$ cat config.mk
export PLATFORM = asap7
export DESIGN_NAME = vga_pixel_pipe
export DESIGN_NICKNAME = d
export VERILOG_FILES = /design/src/rtl/vga_pkg.sv /design/src/rtl/vga_timing.sv /design/src/rtl/vga_pixel_pipe.sv
export SDC_FILE = /design/constraint.sdc
export NUM_CORES = 1
export LEC_CHECK = 0
export ABC_CLOCK_PERIOD_IN_PS = 340
export BUFFER_PORTS_ARGS = -buffer_cell BUFx2_ASAP7_75t_R
export CAP_MARGIN = 20
export CORE_ASPECT_RATIO = 1.75
export CORE_UTILIZATION = 55
export CORNER = BC
export CTS_CLUSTER_DIAMETER = 15
export CTS_CLUSTER_SIZE = 8
export DETAILED_ROUTE_END_ITERATION = 7
export PLACE_DENSITY = 0.77
export SKIP_CTS_REPAIR_TIMING = 1
export SLEW_MARGIN = 5
export SYNTH_ARGS = -nofsm -noshare
export SYNTH_HDL_FRONTEND = slang
export SYNTH_SLANG_ARGS = --single-unit
$ cat constraint.sdc
# times in ps, capacitances in fF
create_clock -name clk -period 340 [get_ports clk]
set_input_delay 17 -clock clk [delete_from_list [all_inputs] [get_ports clk]]
set_output_delay 17 -clock clk [all_outputs]
set_load 5 [all_outputs]
$ cat src/rtl/vga_pkg.sv
// rtl/vga_pkg.sv - shared VGA timing constants, colour type and bar table
// Contents: 640x480@60 timing, clock/latency constants, rgb12_t, colour bar lookup.
package vga_pkg;

  localparam int H_ACTIVE    = 640;
  localparam int H_FP        = 16;
  localparam int H_SYNC      = 96;
  localparam int H_BP        = 48;
  localparam int H_TOTAL     = H_ACTIVE + H_FP + H_SYNC + H_BP;   // 800

  localparam int V_ACTIVE    = 480;
  localparam int V_FP        = 10;
  localparam int V_SYNC      = 2;
  localparam int V_BP        = 33;
  localparam int V_TOTAL     = V_ACTIVE + V_FP + V_SYNC + V_BP;   // 525

  localparam int CLK_DIV     = 4;
  localparam int RD_LAT      = 2;
  localparam int SCALE_SHIFT = 1;
  localparam int ADDR_W      = 17;

  // Frame-buffer words per stored row.
  localparam int ROW_WORDS   = H_ACTIVE >> SCALE_SHIFT;
  localparam int BAR_W       = H_ACTIVE / 8;

  typedef struct packed {
    logic [3:0] red;
    logic [3:0] green;
    logic [3:0] blue;
  } rgb12_t;

  // Entry 0 (leftmost bar) sits in the low 12 bits.
  localparam logic [8*12-1:0] BAR_TABLE = {
    12'h000, 12'h00F, 12'hF00, 12'hF0F,
    12'h0F0, 12'h0FF, 12'hFF0, 12'hFFF
  };

  function automatic rgb12_t bar_colour(input logic [9:0] x);
    int idx;
    idx = int'(x) / BAR_W;
    if (idx > 7) idx = 7;
    return rgb12_t'(BAR_TABLE[idx*12 +: 12]);
  endfunction

endpackage

$ cat src/rtl/vga_timing.sv
// rtl/vga_timing.sv - pixel-tick divider, h/v raster counters, raw sync and frame_start
// Ports: clk, rst_n (async active-low); pe pixel tick; h_cnt/v_cnt raster position;
//        active visible-region flag; h_sync_raw/v_sync_raw active-low issue-side syncs;
//        line_end/frame_end last pixel of line/frame; frame_start registered pulse at (0,0).
module vga_timing
  import vga_pkg::*;
#(
  parameter int V_ACT   = V_ACTIVE,
  parameter int V_FRONT = V_FP,
  parameter int V_SW    = V_SYNC,
  parameter int V_BACK  = V_BP
) (
  input  logic       clk,
  input  logic       rst_n,
  output logic       pe,
  output logic [9:0] h_cnt,
  output logic [9:0] v_cnt,
  output logic       active,
  output logic       h_sync_raw,
  output logic       v_sync_raw,
  output logic       line_end,
  output logic       frame_end,
  output logic       frame_start
);

  localparam int V_TOT = V_ACT + V_FRONT + V_SW + V_BACK;
  localparam int DIV_W = (CLK_DIV > 1) ? $clog2(CLK_DIV) : 1;

  logic [DIV_W-1:0] div_q, div_d;
  logic [9:0]       h_q, h_d;
  logic [9:0]       v_q, v_d;
  logic             frame_start_q, frame_start_d;

  always_comb begin
    pe        = (div_q == DIV_W'(CLK_DIV - 1));
    div_d     = pe ? '0 : div_q + 1'b1;
    line_end  = (h_q == 10'(H_TOTAL - 1));
    frame_end = line_end && (v_q == 10'(V_TOT - 1));

    h_d = h_q;
    v_d = v_q;
    if (pe) begin
      if (line_end) begin
        h_d = '0;
        v_d = frame_end ? '0 : v_q + 1'b1;
      end else begin
        h_d = h_q + 1'b1;
      end
    end

    frame_start_d = pe && (h_q == '0) && (v_q == '0);
    active        = (h_q < 10'(H_ACTIVE)) && (v_q < 10'(V_ACT));
    h_sync_raw    = !((h_q >= 10'(H_ACTIVE + H_FP)) &&
                      (h_q <= 10'(H_ACTIVE + H_FP + H_SYNC - 1)));
    v_sync_raw    = !((v_q >= 10'(V_ACT + V_FRONT)) &&
                      (v_q <= 10'(V_ACT + V_FRONT + V_SW - 1)));
  end

  always_ff @(posedge clk or negedge rst_n) begin
    if (!rst_n) begin
      div_q         <= '0;
      h_q           <= '0;
      v_q           <= '0;
      frame_start_q <= 1'b0;
    end else begin
      div_q         <= div_d;
      h_q           <= h_d;
      v_q           <= v_d;
      frame_start_q <= frame_start_d;
    end
  end

  assign h_cnt       = h_q;
  assign v_cnt       = v_q;
  assign frame_start = frame_start_q;

endmodule

$ cat src/rtl/vga_pixel_pipe.sv
// rtl/vga_pixel_pipe.sv - VRAM fetch, pixel doubling, read-latency capture and registered VGA outputs
// Ports: clk, rst_n (async active-low); vram_addr/vram_rd read request, vram_data {R,G,B}
//        returned RD_LAT clks after vram_rd; vga_red/green/blue, vga_h_sync/v_sync (active low),
//        frame_start pulse at (0,0). Optional VGA_TEST_PATTERN_EN adds test_mode (colour bars).
module vga_pixel_pipe
  import vga_pkg::*;
#(
  parameter int V_ACT   = V_ACTIVE,
  parameter int V_FRONT = V_FP,
  parameter int V_SW    = V_SYNC,
  parameter int V_BACK  = V_BP
) (
  input  logic              clk,
  input  logic              rst_n,
`ifdef VGA_TEST_PATTERN_EN
  input  logic              test_mode,
`endif
  output logic [ADDR_W-1:0] vram_addr,
  output logic              vram_rd,
  input  logic [11:0]       vram_data,
  output logic [3:0]        vga_red,
  output logic [3:0]        vga_green,
  output logic [3:0]        vga_blue,
  output logic              vga_h_sync,
  output logic              vga_v_sync,
  output logic              frame_start
);

  logic       pe, active, hs_raw, vs_raw, line_end, frame_end, tm;
  logic [9:0] h_cnt, v_cnt;

  vga_timing #(
    .V_ACT  (V_ACT),
    .V_FRONT(V_FRONT),
    .V_SW   (V_SW),
    .V_BACK (V_BACK)
  ) u_timing (
    .clk        (clk),
    .rst_n      (rst_n),
    .pe         (pe),
    .h_cnt      (h_cnt),
    .v_cnt      (v_cnt),
    .active     (active),
    .h_sync_raw (hs_raw),
    .v_sync_raw (vs_raw),
    .line_end   (line_end),
    .frame_end  (frame_end),
    .frame_start(frame_start)
  );

`ifdef VGA_TEST_PATTERN_EN
  assign tm = test_mode;
`else
  assign tm = 1'b0;
`endif

  logic [ADDR_W-1:0] row_base_q, row_base_d;
  logic [ADDR_W-1:0] addr_q, addr_d;
  logic              rd_q, rd_d;
  logic [RD_LAT-1:0] rd_pipe_q, rd_pipe_d;
  rgb12_t            held_q, held_d;
  // Issue stage: attributes of the pixel fetched on the previous tick.
  logic              act_s_q, act_s_d;
  logic              hs_s_q, hs_s_d;
  logic              vs_s_q, vs_s_d;
  rgb12_t            rgb_q, rgb_d;
  logic              hs_q, hs_d;
  logic              vs_q, vs_d;
`ifdef VGA_TEST_PATTERN_EN
  logic              tp_s_q, tp_s_d;
  rgb12_t            pat_s_q, pat_s_d;
`endif

  always_comb begin
    row_base_d = row_base_q;
    addr_d     = addr_q;
    rd_d       = 1'b0;
    // Shift register marks when the word requested RD_LAT clks ago is on vram_data.
    rd_pipe_d  = RD_LAT'({rd_pipe_q, rd_q});
    held_d     = rd_pipe_q[RD_LAT-1] ? rgb12_t'(vram_data) : held_q;
    act_s_d    = act_s_q;
    hs_s_d     = hs_s_q;
    vs_s_d     = vs_s_q;
    rgb_d      = rgb_q;
    hs_d       = hs_q;
    vs_d       = vs_q;
`ifdef VGA_TEST_PATTERN_EN
    tp_s_d     = tp_s_q;
    pat_s_d    = pat_s_q;
`endif

    if (pe) begin
      if (active && !tm) begin
        rd_d   = 1'b1;
        addr_d = row_base_q + ADDR_W'(h_cnt >> SCALE_SHIFT);
      end

      // Row base steps once per replicated group of lines, so no multiply is needed.
      if (frame_end) begin
        row_base_d = '0;
      end else if (line_end && (v_cnt < 10'(V_ACT)) && (&v_cnt[SCALE_SHIFT-1:0])) begin
        row_base_d = row_base_q + ADDR_W'(ROW_WORDS);
      end

      // held_d (not held_q) keeps this correct when capture and tick coincide.
      rgb_d = act_s_q ? held_d : '0;
`ifdef VGA_TEST_PATTERN_EN
      if (tp_s_q) rgb_d = act_s_q ? pat_s_q : '0;
      tp_s_d  = tm;
      pat_s_d = bar_colour(h_cnt);
`endif
      hs_d    = hs_s_q;
      vs_d    = vs_s_q;
      act_s_d = active;
      hs_s_d  = hs_raw;
      vs_s_d  = vs_raw;
    end
  end

  always_ff @(posedge clk or negedge rst_n) begin
    if (!rst_n) begin
      row_base_q <= '0;
      addr_q     <= '0;
      rd_q       <= 1'b0;
      rd_pipe_q  <= '0;
      held_q     <= '0;
      act_s_q    <= 1'b0;
      hs_s_q     <= 1'b1;
      vs_s_q     <= 1'b1;
      rgb_q      <= '0;
      hs_q       <= 1'b1;
      vs_q       <= 1'b1;
`ifdef VGA_TEST_PATTERN_EN
      tp_s_q     <= 1'b0;
      pat_s_q    <= '0;
`endif
    end else begin
      row_base_q <= row_base_d;
      addr_q     <= addr_d;
      rd_q       <= rd_d;
      rd_pipe_q  <= rd_pipe_d;
      held_q     <= held_d;
      act_s_q    <= act_s_d;
      hs_s_q     <= hs_s_d;
      vs_s_q     <= vs_s_d;
      rgb_q      <= rgb_d;
      hs_q       <= hs_d;
      vs_q       <= vs_d;
`ifdef VGA_TEST_PATTERN_EN
      tp_s_q     <= tp_s_d;
      pat_s_q    <= pat_s_d;
`endif
    end
  end

  assign vram_addr  = addr_q;
  assign vram_rd    = rd_q;
  assign vga_red    = rgb_q.red;
  assign vga_green  = rgb_q.green;
  assign vga_blue   = rgb_q.blue;
  assign vga_h_sync = hs_q;
  assign vga_v_sync = vs_q;

endmodule
**After elaboration in Yosys (flattened, before gate mapping)**

Cells that the tools add are included.

- $lt $le $gt $ge: 6
- Equal/unequal tests: 3
- Mux-type cells: 9
- Add/subtract/negate cells: 5
- Reductions and logical operators: 16

Operators with widths:

| cell | count |
|---|---|
| 2-to-1 mux 17 bit | 2 |
| 2-to-1 mux 12 bit | 2 |
| adder 10 x 1 -> 10 bit (second input constant) | 2 |
| == test 10 bit (second input constant) | 2 |
| logical NOT 10 bit | 2 |
| 2-to-1 mux 10 bit | 2 |
| adder 17 x 9 -> 17 bit | 1 |
| adder 17 x 9 -> 17 bit (second input constant) | 1 |
| >= comparator 10 bit (second input constant) | 1 |
| >= comparator 10 x 9 -> 1 bit (second input constant) | 1 |
| <= comparator 10 bit (second input constant) | 1 |
| <= comparator 10 x 9 -> 1 bit (second input constant) | 1 |
| less-than comparator 10 bit (second input constant) | 1 |
| less-than comparator 10 x 9 -> 1 bit (second input constant) | 1 |
| logical AND 1 bit | 8 |
| AND reduction 2 bit | 3 |
| adder 2 x 1 -> 2 bit (second input constant) | 1 |
| == test 2 bit (second input constant) | 1 |
| logical NOT 1 bit | 2 |
| 2-to-1 mux 1 bit | 2 |
| 2-to-1 mux 2 bit | 1 |
| nonzero test 2 bit | 1 |

- Bits in registers: 89
- Output and inout port bits: 33
- Bits of input ports: 14
- Word-level logic and storage cells: 58

**Longest topological paths before layout**

Gate-level depths: netlist of the first run.

- Word-level depth: 5
- Gate-level depth with buffers: 8
- Gate-level depth less buffers: 6

**By module**

Synthesis of the first run repeated with hierarchy kept, for this count alone.

- Cell total of the unflattened synthesis: 441
- Area, all modules: 65.173 um^2

Modules (own cells, without submodules):

| module | seq. area each (um^2) | cells each | times used | area an instance (um^2) |
|---|---|---|---|---|
| vga_pixel_pipe | 22.745 | 306 | 1 | 46.073 |
| vga_timing | 8.719 | 135 | 1 | 19.100 |

**Worst setup path after synthesis of the first run**

Ideal clock, no wire load.

- Path type: register to register
- Start point: reg u_timing.h_q[4], in the netlist u_timing.h_cnt[4]
- End point: reg u_timing.v_q[8], in the netlist u_timing.v_cnt[8]
- Slack: 72.4 ps
- Path buffers: 2
- Clock period less this slack: 267.6 ps
- Stages on the path, launching flop included: 8
- Setup time: 14.7 ps
- Data required time: 325.3 ps
- Data arrival time: 253.0 ps
- Cell sequence: DFFASRHQNx1 -> OR5x1 -> OR4x1 -> BUFx6f -> OR5x1 -> BUFx3 -> OR4x1 -> XOR2x2

- Longest elaborated chain between the ends: 3
- Elaborated cells between the ends (all ways): 4
- Those cells by class: eq/ne (1); mux (1); reduce/logical (2)

Ends and longest elaborated chain:

| item | RTL line | RTL |
|---|---|---|
| from (decl) | vga_timing.sv:30 | `logic [9:0] h_q, h_d;` |
| from (signal assigned) | vga_timing.sv:62 | `h_q <= '0;` |
| from (signal assigned) | vga_timing.sv:67 | `h_q <= h_d;` |
| == test 10 bit (*) | vga_timing.sv:37 | `line_end = (h_q == 10'(H_TOTAL - 1));` |
| logical AND 1 bit | vga_timing.sv:38 | `frame_end = line_end && (v_q == 10'(V_TOT - 1));` |
| 2-to-1 mux 10 bit | vga_timing.sv:45 | `v_d = frame_end ? '0 : v_q + 1'b1;` |
| to (signal assigned) | vga_timing.sv:68 | `v_q <= v_d;` |
| to (decl) | vga_timing.sv:31 | `logic [9:0] v_q, v_d;` |

Every way passes the cells marked *; elsewhere a longest branch is shown, timed or not.
A chain may end at the register's enable or synchronous reset.

**Worst setup path after layout of the first run**

- Start point: reg u_timing.v_q[5], in the netlist u_timing.v_cnt[5]
- End point: reg addr_q[8], in the netlist vram_addr[8]

- Longest elaborated chain between the ends: 3

Ends and longest elaborated chain:

| item | RTL line | RTL |
|---|---|---|
| less-than comparator 10 x 9 -> 1 bit | vga_timing.sv:52 | `active = (h_q < 10'(H_ACTIVE)) && (v_q < 10'(V_ACT));` |
| logical AND 1 bit | vga_timing.sv:52 |  |
| AND reduction 2 bit (no source line) | n/a |  |
| to (signal assigned) | vga_pixel_pipe.sv:139 | `addr_q <= addr_d;` |
| to (decl) | vga_pixel_pipe.sv:58 | `logic [ADDR_W-1:0] addr_q, addr_d;` |

Every way passes these cells.

==> impl_metrics.yaml, run 1 <==
worst_setup_path:
  critPathArrivalTime_ps: 308
  crit_chain: "OR4x1, NAND2x1, OR3x1, INVx1, NAND2x1, OA21x2"
  crit_top_cell: "NAND2x1"
  path_max_fanout: 20
  end_kind: "flip-flop"
  worstPathRequired_ps: 375
  crit_type: "reg -> reg"
  cpPeakStageDelay_ps: 60
  startpoint_type: "flip-flop"
  slowest_stage: "INVx1"
detailed_routing:
  viasPerCell: 6.244
  wl_um: 1076
  vias: 4090
  drt_first_pass_iters: 2
  ant_nets: 0
  drc: 0
  drt_iter0_drc: 77
  wire_per_inst_um: 1.643
yosys:
  seq_area_frac_synth_pct: 50.78
  ys_ff_latch: 83
  synth-compound-area-share_pct: 17.86
  synth-simple-area-share_pct: 17.88
  synth_adder_area_share_pct: 0
  synth_comb_area_leader: "simple AND/OR/NAND/NOR gates"
  synth_area_sq_um: 61.97
  synth_top_cell_area_share_pct: 50.78
  ys_warn_count: 1
  synth_area_leaders: "DFFASRHQNx1, OA21x2, AO21x1"
  synth_cell_type_count: 31
  syn_avg_cell_area_sq_um: 0.1522
  yosys.area.top_type: "DFFASRHQNx1"
  synthXorXnorAreaFrac_pct: 6.212
  postSynthCellCount: 407
floorplanning:
  initial_utilization_pct: 56.31
  die_h_um: 16.04
  ioPinCount: 47
  coreArea_sq_um: 110.1
  die_area_sq_um: 160.8
  die_w_um: 10.02
  num_rows: 51
power:
  power_leakage_nw: 36.07
  p_total_w: 0.0005554
  vdd_drop_max_mv: 2.329
  p_per_area_nw_per_um2: 7464
timing:
  rsz0062_at_grt: "false"
  finalHoldViolCount: 0
  setup_tns_ps: 0
  post-route-min-period_ps: 272.9
  post-route-period-util_pct: 80.27
  setup_slack_ps: 67.07
  finalSetupViolCount: 0
  slew-limit-headroom_pct: 50.93
  maxSlewViolCount: 0
  fmax_mhz: 3664
  worstMarginPinSlew_ps: 157.0
  finalClockSkew_ps: 4.177
final_layout:
  synthToLayoutAreaGrowth_pct: 20.09
  fin_area_sq_um: 74.42
  nNetsFinal: 562
  antenna_cells: 0
  drive_gt1_share_pct: 35.08
global_routing:
  grt_pass1_vias: 3677
  grt_pass1_wl_um: 1701
  grt_max_degree: 50
  grt_overflow_total: 0
  grt_use_total_pct: 8.068
clock_tree:
  cts_root_buf: "BUFx4"
  cts_tree: "done"
  h-tree-depth: 3
  clock_sinks: 83
  clkSlewWorstSetupHoldPaths_ps: 23
  cts.path.max_buffers: 2
  insertion_delay_ps: 49
  cts_inserted_buffers: 9
placement:
  portBuffers: 46
  gp_congestion: 0.5212
  post-place-ws_ps: 72.05
  post_dp_cell_area_sq_um: 70.04
  place_hpwl_um: 778.8
run_status:
  outcome: "complete, no violations"
min_path:
  hp-class: "in -> reg"
run:
  drv_cap: 0
registers in the layout (all words and copies together) (netlist names):
name and cells:
u_timing.v_cnt 10, u_timing.div_q 2, u_timing.frame_start 1, vga_v_sync 1, hs_s_q 1, u_timing.h_cnt 10
row_base_q 11, vram_addr 17, vram_rd 1, vga_blue 4, held_q 12, vga_h_sync 1
act_s_q 1, vga_green 4, vga_red 4, rd_pipe_q 2, vs_s_q 1
cells in the final DEF, fill, tap and decap left out:
master	count
DFFASRHQNx1	83
TIEHIx1	83
BUFx2	73
INVx1	50
OA21x2	26
NAND2x1	25
AO21x1	25
AND2x2	24
OR2x2	14
AOI21x1	13
OR3x1	13
XOR2x2	13
AO22x1	12
OR4x1	11
XNOR2x2	11
OA211x2	10
OAI21x1	9
BUFx4	9
AND4x1	8
NOR2x1	7
AND3x1	7
BUFx3	5
NOR3x1	3
NAND3x1	2
OR5x1	2
AO32x1	2
AND5x1	2
BUFx12	2
CKINVDCx5p33	2
INVx5	2
OA22x2	1
OA31x2	1
OAI22x1	1
AOI211x1	1
BUFx8	1
Yosys cell counts:
| library cell | number |
|---|---|
| AOI211x1 | 1 |
| XOR2x2 | 13 |
| OA31x2 | 1 |
| OR5x1 | 2 |
| DFFASRHQNx1 | 83 |
| TIEHIx1 | 1 |
| AOI21x1 | 13 |
| AO32x1 | 2 |
| AO21x1 | 25 |
| OR3x1 | 13 |
| BUFx2 | 28 |
| NAND3x1 | 2 |
| OAI21x1 | 9 |
| AO22x1 | 12 |
| OA22x2 | 1 |
| NOR2x1 | 7 |
| AND3x1 | 7 |
| AND2x2 | 24 |
| AND4x1 | 8 |
| INVx1 | 50 |
| OA21x2 | 26 |
| BUFx6f | 1 |
| OR2x2 | 14 |
| OR4x1 | 11 |
| OAI22x1 | 1 |
| AND5x1 | 2 |
| XNOR2x2 | 11 |
| BUFx3 | 1 |
| OA211x2 | 10 |
| NAND2x1 | 25 |
| NOR3x1 | 3 |
critical path: cells and delay by family, from the launching register on:
| kind | cells | cell delay [ps] |
|---|---|---|
| buf+inv | 1 | 60 |
| simple gates | 4 | 118 |
| flops | 1 | 59 |
| compound gates | 1 | 18 |
per-stage QoR:
stage                     hold WS, ps  util [%]  cells
after CTS                      -20.20     65.83    628
after detailed placement        31.87     63.65    612
final                           4.585     67.62    655
after global placement          31.23     63.65    612
after floorplan                -8.792         -    489
after global routing            2.605     67.62    655
metal layers:
layer | global-route usage, % | wire length (um) | up-vias
M6 | 0 | 0 | 0
M2 | 16.26 | 355 | 2321
M7 | 0 | 0 | -
M1 | - | - | 1548
M5 | 2.475 | 27 | 0
M3 | 18.03 | 615 | 190
M4 | 2.357 | 78 | 31
cell type report:
cell class                 instances  area, sq um
timing repair buffer              78        5.759
multi-input combinational        243        26.00
clock buffer                      12        1.560
inverter                          50        2.187
fill                             567        35.63
sequential                        83        31.46
clock inverter                     4       0.8456
tap                              102        2.974
tie                               83        3.630
where the power goes:
group / leakage (nW) / internal [W] / switching (W)
logic: 25.3 / 0.0000159 / 0.0000283
clock network: 1.64 / 0.000126 / 0.000138
registers: 9.09 / 0.000245 / 0.00000218
total: 36.1 / 0.000387 / 0.000168
cell families after synthesis:
group / after synthesis
DFF: 83
buffers and inverters: 80
other: 1
and+or+nand+nor: 118
AOI/OAI and AO/OA: 101
xor gates and xnor gates: 24
path summary, 6_finish.rpt:
kind	startpoint	endpoint	slack, ps	cells after the start
max in group asynchronous	rst_n	row_base_q[15]	236	4
worst max register to register	u_timing.v_cnt[5]	vram_addr[8]	67	6
worst max-delay path	u_timing.v_cnt[5]	vram_addr[8]	67	6
worst min-delay path	vram_data[1]	held_q[1]	5	4
worst min register to register	rd_pipe_q[0]	rd_pipe_q[1]	32	1
min in group asynchronous	rst_n	vram_addr[1]	6	3
Power figures use the tool's default switching activity.
==> run 2: changes to the inputs <==
--- a/config.mk
+++ b/config.mk
@@ -5,16 +5,16 @@
 export SDC_FILE = /design/constraint.sdc
 export NUM_CORES = 1
 export LEC_CHECK = 0
-export ABC_CLOCK_PERIOD_IN_PS = 340
+export ABC_CLOCK_PERIOD_IN_PS = 236
 export BUFFER_PORTS_ARGS = -buffer_cell BUFx2_ASAP7_75t_R
 export CAP_MARGIN = 20
 export CORE_ASPECT_RATIO = 1.75
-export CORE_UTILIZATION = 55
+export CORE_UTILIZATION = 54
 export CORNER = BC
 export CTS_CLUSTER_DIAMETER = 15
 export CTS_CLUSTER_SIZE = 8
 export DETAILED_ROUTE_END_ITERATION = 7
-export PLACE_DENSITY = 0.77
+export PLACE_DENSITY = 0.78
 export SKIP_CTS_REPAIR_TIMING = 1
 export SLEW_MARGIN = 5
 export SYNTH_ARGS = -nofsm -noshare
==> constraint.sdc (replaced) <==
# times in ps, capacitances in fF
create_clock -name clk -period 236 [get_ports clk]
set_input_delay 11.8 -clock clk [delete_from_list [all_inputs] [get_ports clk]]
set_output_delay 11.8 -clock clk [all_outputs]
set_load 5 [all_outputs]
==> run 2 against run 1 <==
Design area up 3.8%. Count of clock-buffer cells in the layout fell by 3. Power up 35%. Non-clock buffer count up 38. Die area grew 1.6%. First-iteration DRC count fell by 19%. Critical path depth unchanged. Utilization rose by 0.77 points. Via count grew 3.9%. Sequential power rose by 44%. Critical path type unchanged. Highest routed layer unchanged.
==> impl_metrics.yaml, run 2 (synthesis results as in run 1) <==
run_status:
  outcome: "complete, no violations"
power:
  p_total_w: 0.0007523
  clockPowerShare_pct: 43.5
  pwr-share-seq_pct: 47.2
  p_sw_share_pct: 34.18
  p_int_w: 0.0004952
  p_per_area_nw_per_um2: 9738
  comb_power_share_pct: 9.3
  power_switching_w: 0.0002571
  vdd_drop_max_mv: 3.318
  power_leakage_nw: 39.69
worst_setup_path:
  end_kind: "flip-flop"
  crit_type: "reg -> reg"
  critPathArrivalTime_ps: 255
  path_max_fanout: 8
  startpoint_type: "flip-flop"
  worstPathRequired_ps: 271
global_routing:
  grt_use_total_pct: 8.560
  grt_pass1_wl_um: 1820
  grt_overflow_total: 0
  grt_pass1_vias: 3973
  grt_max_degree: 42
final_layout:
  fin_util_pct: 68.39
  largest_reg_flops: 17
  drive_gt1_share_pct: 39.26
  synthToLayoutAreaGrowth_pct: 24.68
  fin_area_sq_um: 77.26
  final_cell_mix: "BUFx2, DFFASRHQNx1, TIEHIx1, INVx1, BUFx3"
  nNetsFinal: 600
  antenna_cells: 0
  final_common_cell: "BUFx2"
detailed_routing:
  wl_m3_um: 640
  drt_iter0_drc: 62
  drt-m2-wl_um: 363
  wl_um: 1121
  route.m4.wl_um: 82
  vias: 4251
  drt_first_pass_iters: 4
  wire_per_inst_um: 1.613
  viasPerCell: 6.117
  ant_nets: 0
  drc: 0
placement:
  post-place-ws_ps: 21.28
  gp_congestion: 0.5309
  portBuffers: 46
  place_hpwl_um: 832.2
  post_dp_cell_area_sq_um: 72.38
min_path:
  hp-class: "in -> async"
run:
  drv_cap: 0
floorplanning:
  die_w_um: 10.10
  die_area_sq_um: 163.3
  ioPinCount: 47
  coreArea_sq_um: 113.0
  initial_utilization_pct: 54.85
  die_h_um: 16.17
  num_rows: 52
clock_tree:
  cts_inserted_buffers: 9
  h-tree-depth: 3
  insertion_delay_ps: 49
  cts_tree: "done"
  cts.path.max_buffers: 2
  clkSlewWorstSetupHoldPaths_ps: 21
  cts_root_buf: "BUFx4"
  clock_sinks: 83
timing:
  finalSetupViolCount: 0
  slew-limit-headroom_pct: 59.42
  finalHoldViolCount: 0
  rsz0062_at_grt: "false"
  finalClockSkew_ps: 3.891
  fmax_mhz: 4549
  setup_slack_ps: 16.19
  worstMarginPinSlew_ps: 129.9
  maxSlewViolCount: 0
  post-route-min-period_ps: 219.8
  post-route-period-util_pct: 93.14
  setup_tns_ps: 0
-- run 2: power groups by stage --
stage	clock network [W]	registers, W	logic [W]
floorplan	0	0.000366	0.0000317
global placement	0	0.000366	0.0000539
detailed placement	0	0.000366	0.0000543
CTS	0.000329	0.000355	0.0000546
global route	0.000344	0.000355	0.0000738
finish	0.000327	0.000355	0.0000697
-- run 2: worst max-delay path, stage by stage, from the launching register on --
cell and delay [ps]:
DFFASRHQNx1 55, AND4x1 36, AO32x1 22, AO32x1 25, BUFx3 24, AND5x1 31, AO21x1 12
-- run 2: metrics by stage --
stage	instances	hold slack, ps
after floorplan	489	-13.99
after global placement	640	28.85
after detailed placement	640	28.78
after CTS	656	-25.59
after global routing	695	7.635
final	695	5.085
-- run 2: per-layer routing --
layer  up-vias  GRT usage, %  part of all wire [%]
M4          40         2.075                   7.3
M2        2367         16.37                    32
M3         220         19.88                    57
M5           0         3.038                   3.2
M6           0             0                     0
M7           -             0                     0
M1        1624             -                     -
-- run 2: area by class of cell --
class	instances	area [sq um]
sequential	83	31.46
fill	548	35.71
clock inverter	7	1.123
multi-input combinational	243	26.00
tap	104	3.033
tie	83	3.630
clock buffer	9	0.9185
timing repair buffer	116	8.908
inverter	50	2.187
-- run 2: final timing paths --
kind                       cells after the start           endpoint              start  slack [ps]
max                                            6     row_base_q[13]  u_timing.v_cnt[6]          16
min                                            3  u_timing.h_cnt[4]              rst_n           5
max reg2reg                                    6     row_base_q[13]  u_timing.v_cnt[6]          16
min reg2reg                                    1       rd_pipe_q[1]       rd_pipe_q[0]          32
max in group asynchronous                      4      vram_addr[15]              rst_n         155
min in group clk                               5          held_q[9]       vram_data[9]          12
==> run 3: changes to the inputs <==
--- a/config.mk
+++ b/config.mk
@@ -5,7 +5,7 @@
 export SDC_FILE = /design/constraint.sdc
 export NUM_CORES = 1
 export LEC_CHECK = 0
-export ABC_CLOCK_PERIOD_IN_PS = 236
+export ABC_CLOCK_PERIOD_IN_PS = 180
 export BUFFER_PORTS_ARGS = -buffer_cell BUFx2_ASAP7_75t_R
 export CAP_MARGIN = 20
 export CORE_ASPECT_RATIO = 1.75
==> constraint.sdc (replaced) <==
# times in ps, capacitances in fF
create_clock -name clk -period 180 [get_ports clk]
set_input_delay 9 -clock clk [delete_from_list [all_inputs] [get_ports clk]]
set_output_delay 9 -clock clk [all_outputs]
set_load 5 [all_outputs]
==> run 3 against run 2 <==
The flow now finishes with violations (setup timing). First-iteration DRC count up 6.5%. Via count up 5.8%. Maximum frequency up 2.9%. Largest power group unchanged. Non-clock buffer count up 60. Utilization up 6.0 points. Clock skew up 0.19 ps. Routed wire length up 6.9%. Register-to-register slack worse by 50 ps.
==> impl_metrics.yaml, run 3 (synthesis results as in run 1) <==
power:
  clockPowerShare_pct: 43.6
  p_sw_share_pct: 32.62
  p_per_area_nw_per_um2: 11800
  power_leakage_nw: 51.09
  comb_power_share_pct: 9.4
  p_int_w: 0.0006679
  pwr-share-seq_pct: 47.0
  power_switching_w: 0.0003234
  vdd_drop_max_mv: 4.722
global_routing:
  grt_pass1_vias: 3965
  grtUsagem4_pct: 2.126
  grt_overflow_total: 0
  grt_pass1_wl_um: 1818
  globalRoute.busiestLayer: "M3"
  grt_max_degree: 35
  grtUsagem3_pct: 20.79
  grt_use_total_pct: 8.614
  grt_use_m2_pct: 15.71
timing:
  setup_slack_ps: -33.59
  slew-limit-headroom_pct: 71.51
  finalClockSkew_ps: 4.085
  setup_tns_ps: -719.2
  maxSlewViolCount: 0
  worstMarginPinSlew_ps: 91.18
  post-route-period-util_pct: 118.7
  post-route-min-period_ps: 213.6
  fmax_mhz: 4682
  rsz0062_at_grt: "true"
  finalSetupViolCount: 41
  finalHoldViolCount: 0
floorplanning:
  coreArea_sq_um: 113.0
  die_h_um: 16.17
  ioPinCount: 47
  num_rows: 52
  initial_utilization_pct: 54.85
  die_area_sq_um: 163.3
  die_w_um: 10.10
detailed_routing:
  drt_iter0_drc: 66
  vias: 4498
  ant_nets: 0
  wire_per_inst_um: 1.587
  drc: 0
  wl_um: 1198
  drt_first_pass_iters: 4
  viasPerCell: 5.958
worst_setup_path:
  critPathArrivalTime_ps: 249
  path_delay_family: "simple AND/OR/NAND/NOR gates"
  crit_type: "reg -> reg"
  cpPeakStageDelay_ps: 45
  worstPathRequired_ps: 215
  slowest_stage: "DFFASRHQNx1"
  path_max_fanout: 4
  end_kind: "flip-flop"
  cp_num_buf_inv: 0
  startpoint_type: "flip-flop"
  crit_chain: "OR5x1, OR4x1, OR5x1, OR4x1, XOR2x2"
final_layout:
  largest_reg_flops: 17
  drive_gt1_share_pct: 46.54
  final_cell_mix: "BUFx2, DFFASRHQNx1, TIEHIx1, BUFx3, INVx1"
  nNetsFinal: 660
  fin_area_sq_um: 84.00
  antenna_cells: 0
  synthToLayoutAreaGrowth_pct: 35.55
  final_common_cell: "BUFx2"
clock_tree:
  cts.path.max_buffers: 2
  h-tree-depth: 3
  cts_root_buf: "BUFx4"
  cts_inserted_buffers: 9
  clkSlewWorstSetupHoldPaths_ps: 23
  clock_sinks: 83
  cts_tree: "done"
  insertion_delay_ps: 49
placement:
  gp_congestion: 0.5277
  place_hpwl_um: 856.3
  portBuffers: 46
  post_dp_cell_area_sq_um: 75.68
run_status:
  outcome: "complete, but fails checks"
  violations: "setup timing"
min_path:
  hp-class: "in -> reg"
run:
  drv_cap: 0
==> run 3: power by group through the flow <==
| stage | clock (W) | sequential, W | combinational (W) |
|---|---|---|---|
| 6_report | 0.000433 | 0.000466 | 0.0000931 |
| 5_1_grt | 0.000453 | 0.000466 | 0.0000988 |
| 4_1_cts | 0.000434 | 0.000466 | 0.0000728 |
| 3_5_place_dp | 0 | 0.000480 | 0.0000723 |
| 3_3_place_gp | 0 | 0.000480 | 0.0000718 |
| 2_1_floorplan | 0 | 0.000480 | 0.0000415 |
==> run 3: final timing paths <==
check	from	to	slack (ps)	cells after the start
max	u_timing.h_cnt[0]	u_timing.v_cnt[8]	-34	5
min	vram_data[0]	held_q[0]	9	5
max reg2reg	u_timing.h_cnt[0]	u_timing.v_cnt[8]	-34	5
min reg2reg	rd_pipe_q[0]	rd_pipe_q[1]	32	1
max in group asynchronous	rst_n	u_timing.v_cnt[3]	127	5
min in group asynchronous	rst_n	vga_h_sync	10	5
==> run 3: cell type report <==
type / count / area, sq um
inverters: 50 / 2.231
fillers: 485 / 28.97
repair buffers: 176 / 15.12
multi-input cells: 243 / 26.65
tie cells: 83 / 3.630
flip-flops and latches: 83 / 31.46
clock inverters: 6 / 0.7727
well taps: 104 / 3.033
clock buffers: 10 / 1.094
==> run 3: through the flow <==
step	hold WS (ps)	utilization (%)	setup slack [ps]	instances	power, W
6_report	8.516	74.35	-33.59	755	0.0009914
5_1_grt	6.931	74.35	-36.22	755	0.001018
4_1_cts	-28.06	68.65	-32.55	689	0.0009728
3_5_place_dp	25.92	67.00	-28.59	673	0.0005525
3_3_place_gp	25.98	67.00	-26.34	673	0.0005517
2_1_floorplan	-16.79	-	-75.88	489	0.0005213
==> run 3: per-layer routing <==
| layer | wire length, um | share of wire [%] | vias to the layer above |
|---|---|---|---|
| M2 | 349 | 29 | 2504 |
| M3 | 720 | 60 | 216 |
| M5 | 30 | 2.5 | 0 |
| M6 | 0 | 0 | 0 |
| M4 | 98 | 8.2 | 34 |
| M1 | - | - | 1744 |
| M7 | 0 | 0 | - |
==> run 3: tightest hold or removal path, cell delays in order <==
cell and delay, ps:
BUFx2 11, BUFx2 12, BUFx2 12, OA21x2 16
BUFx2 13
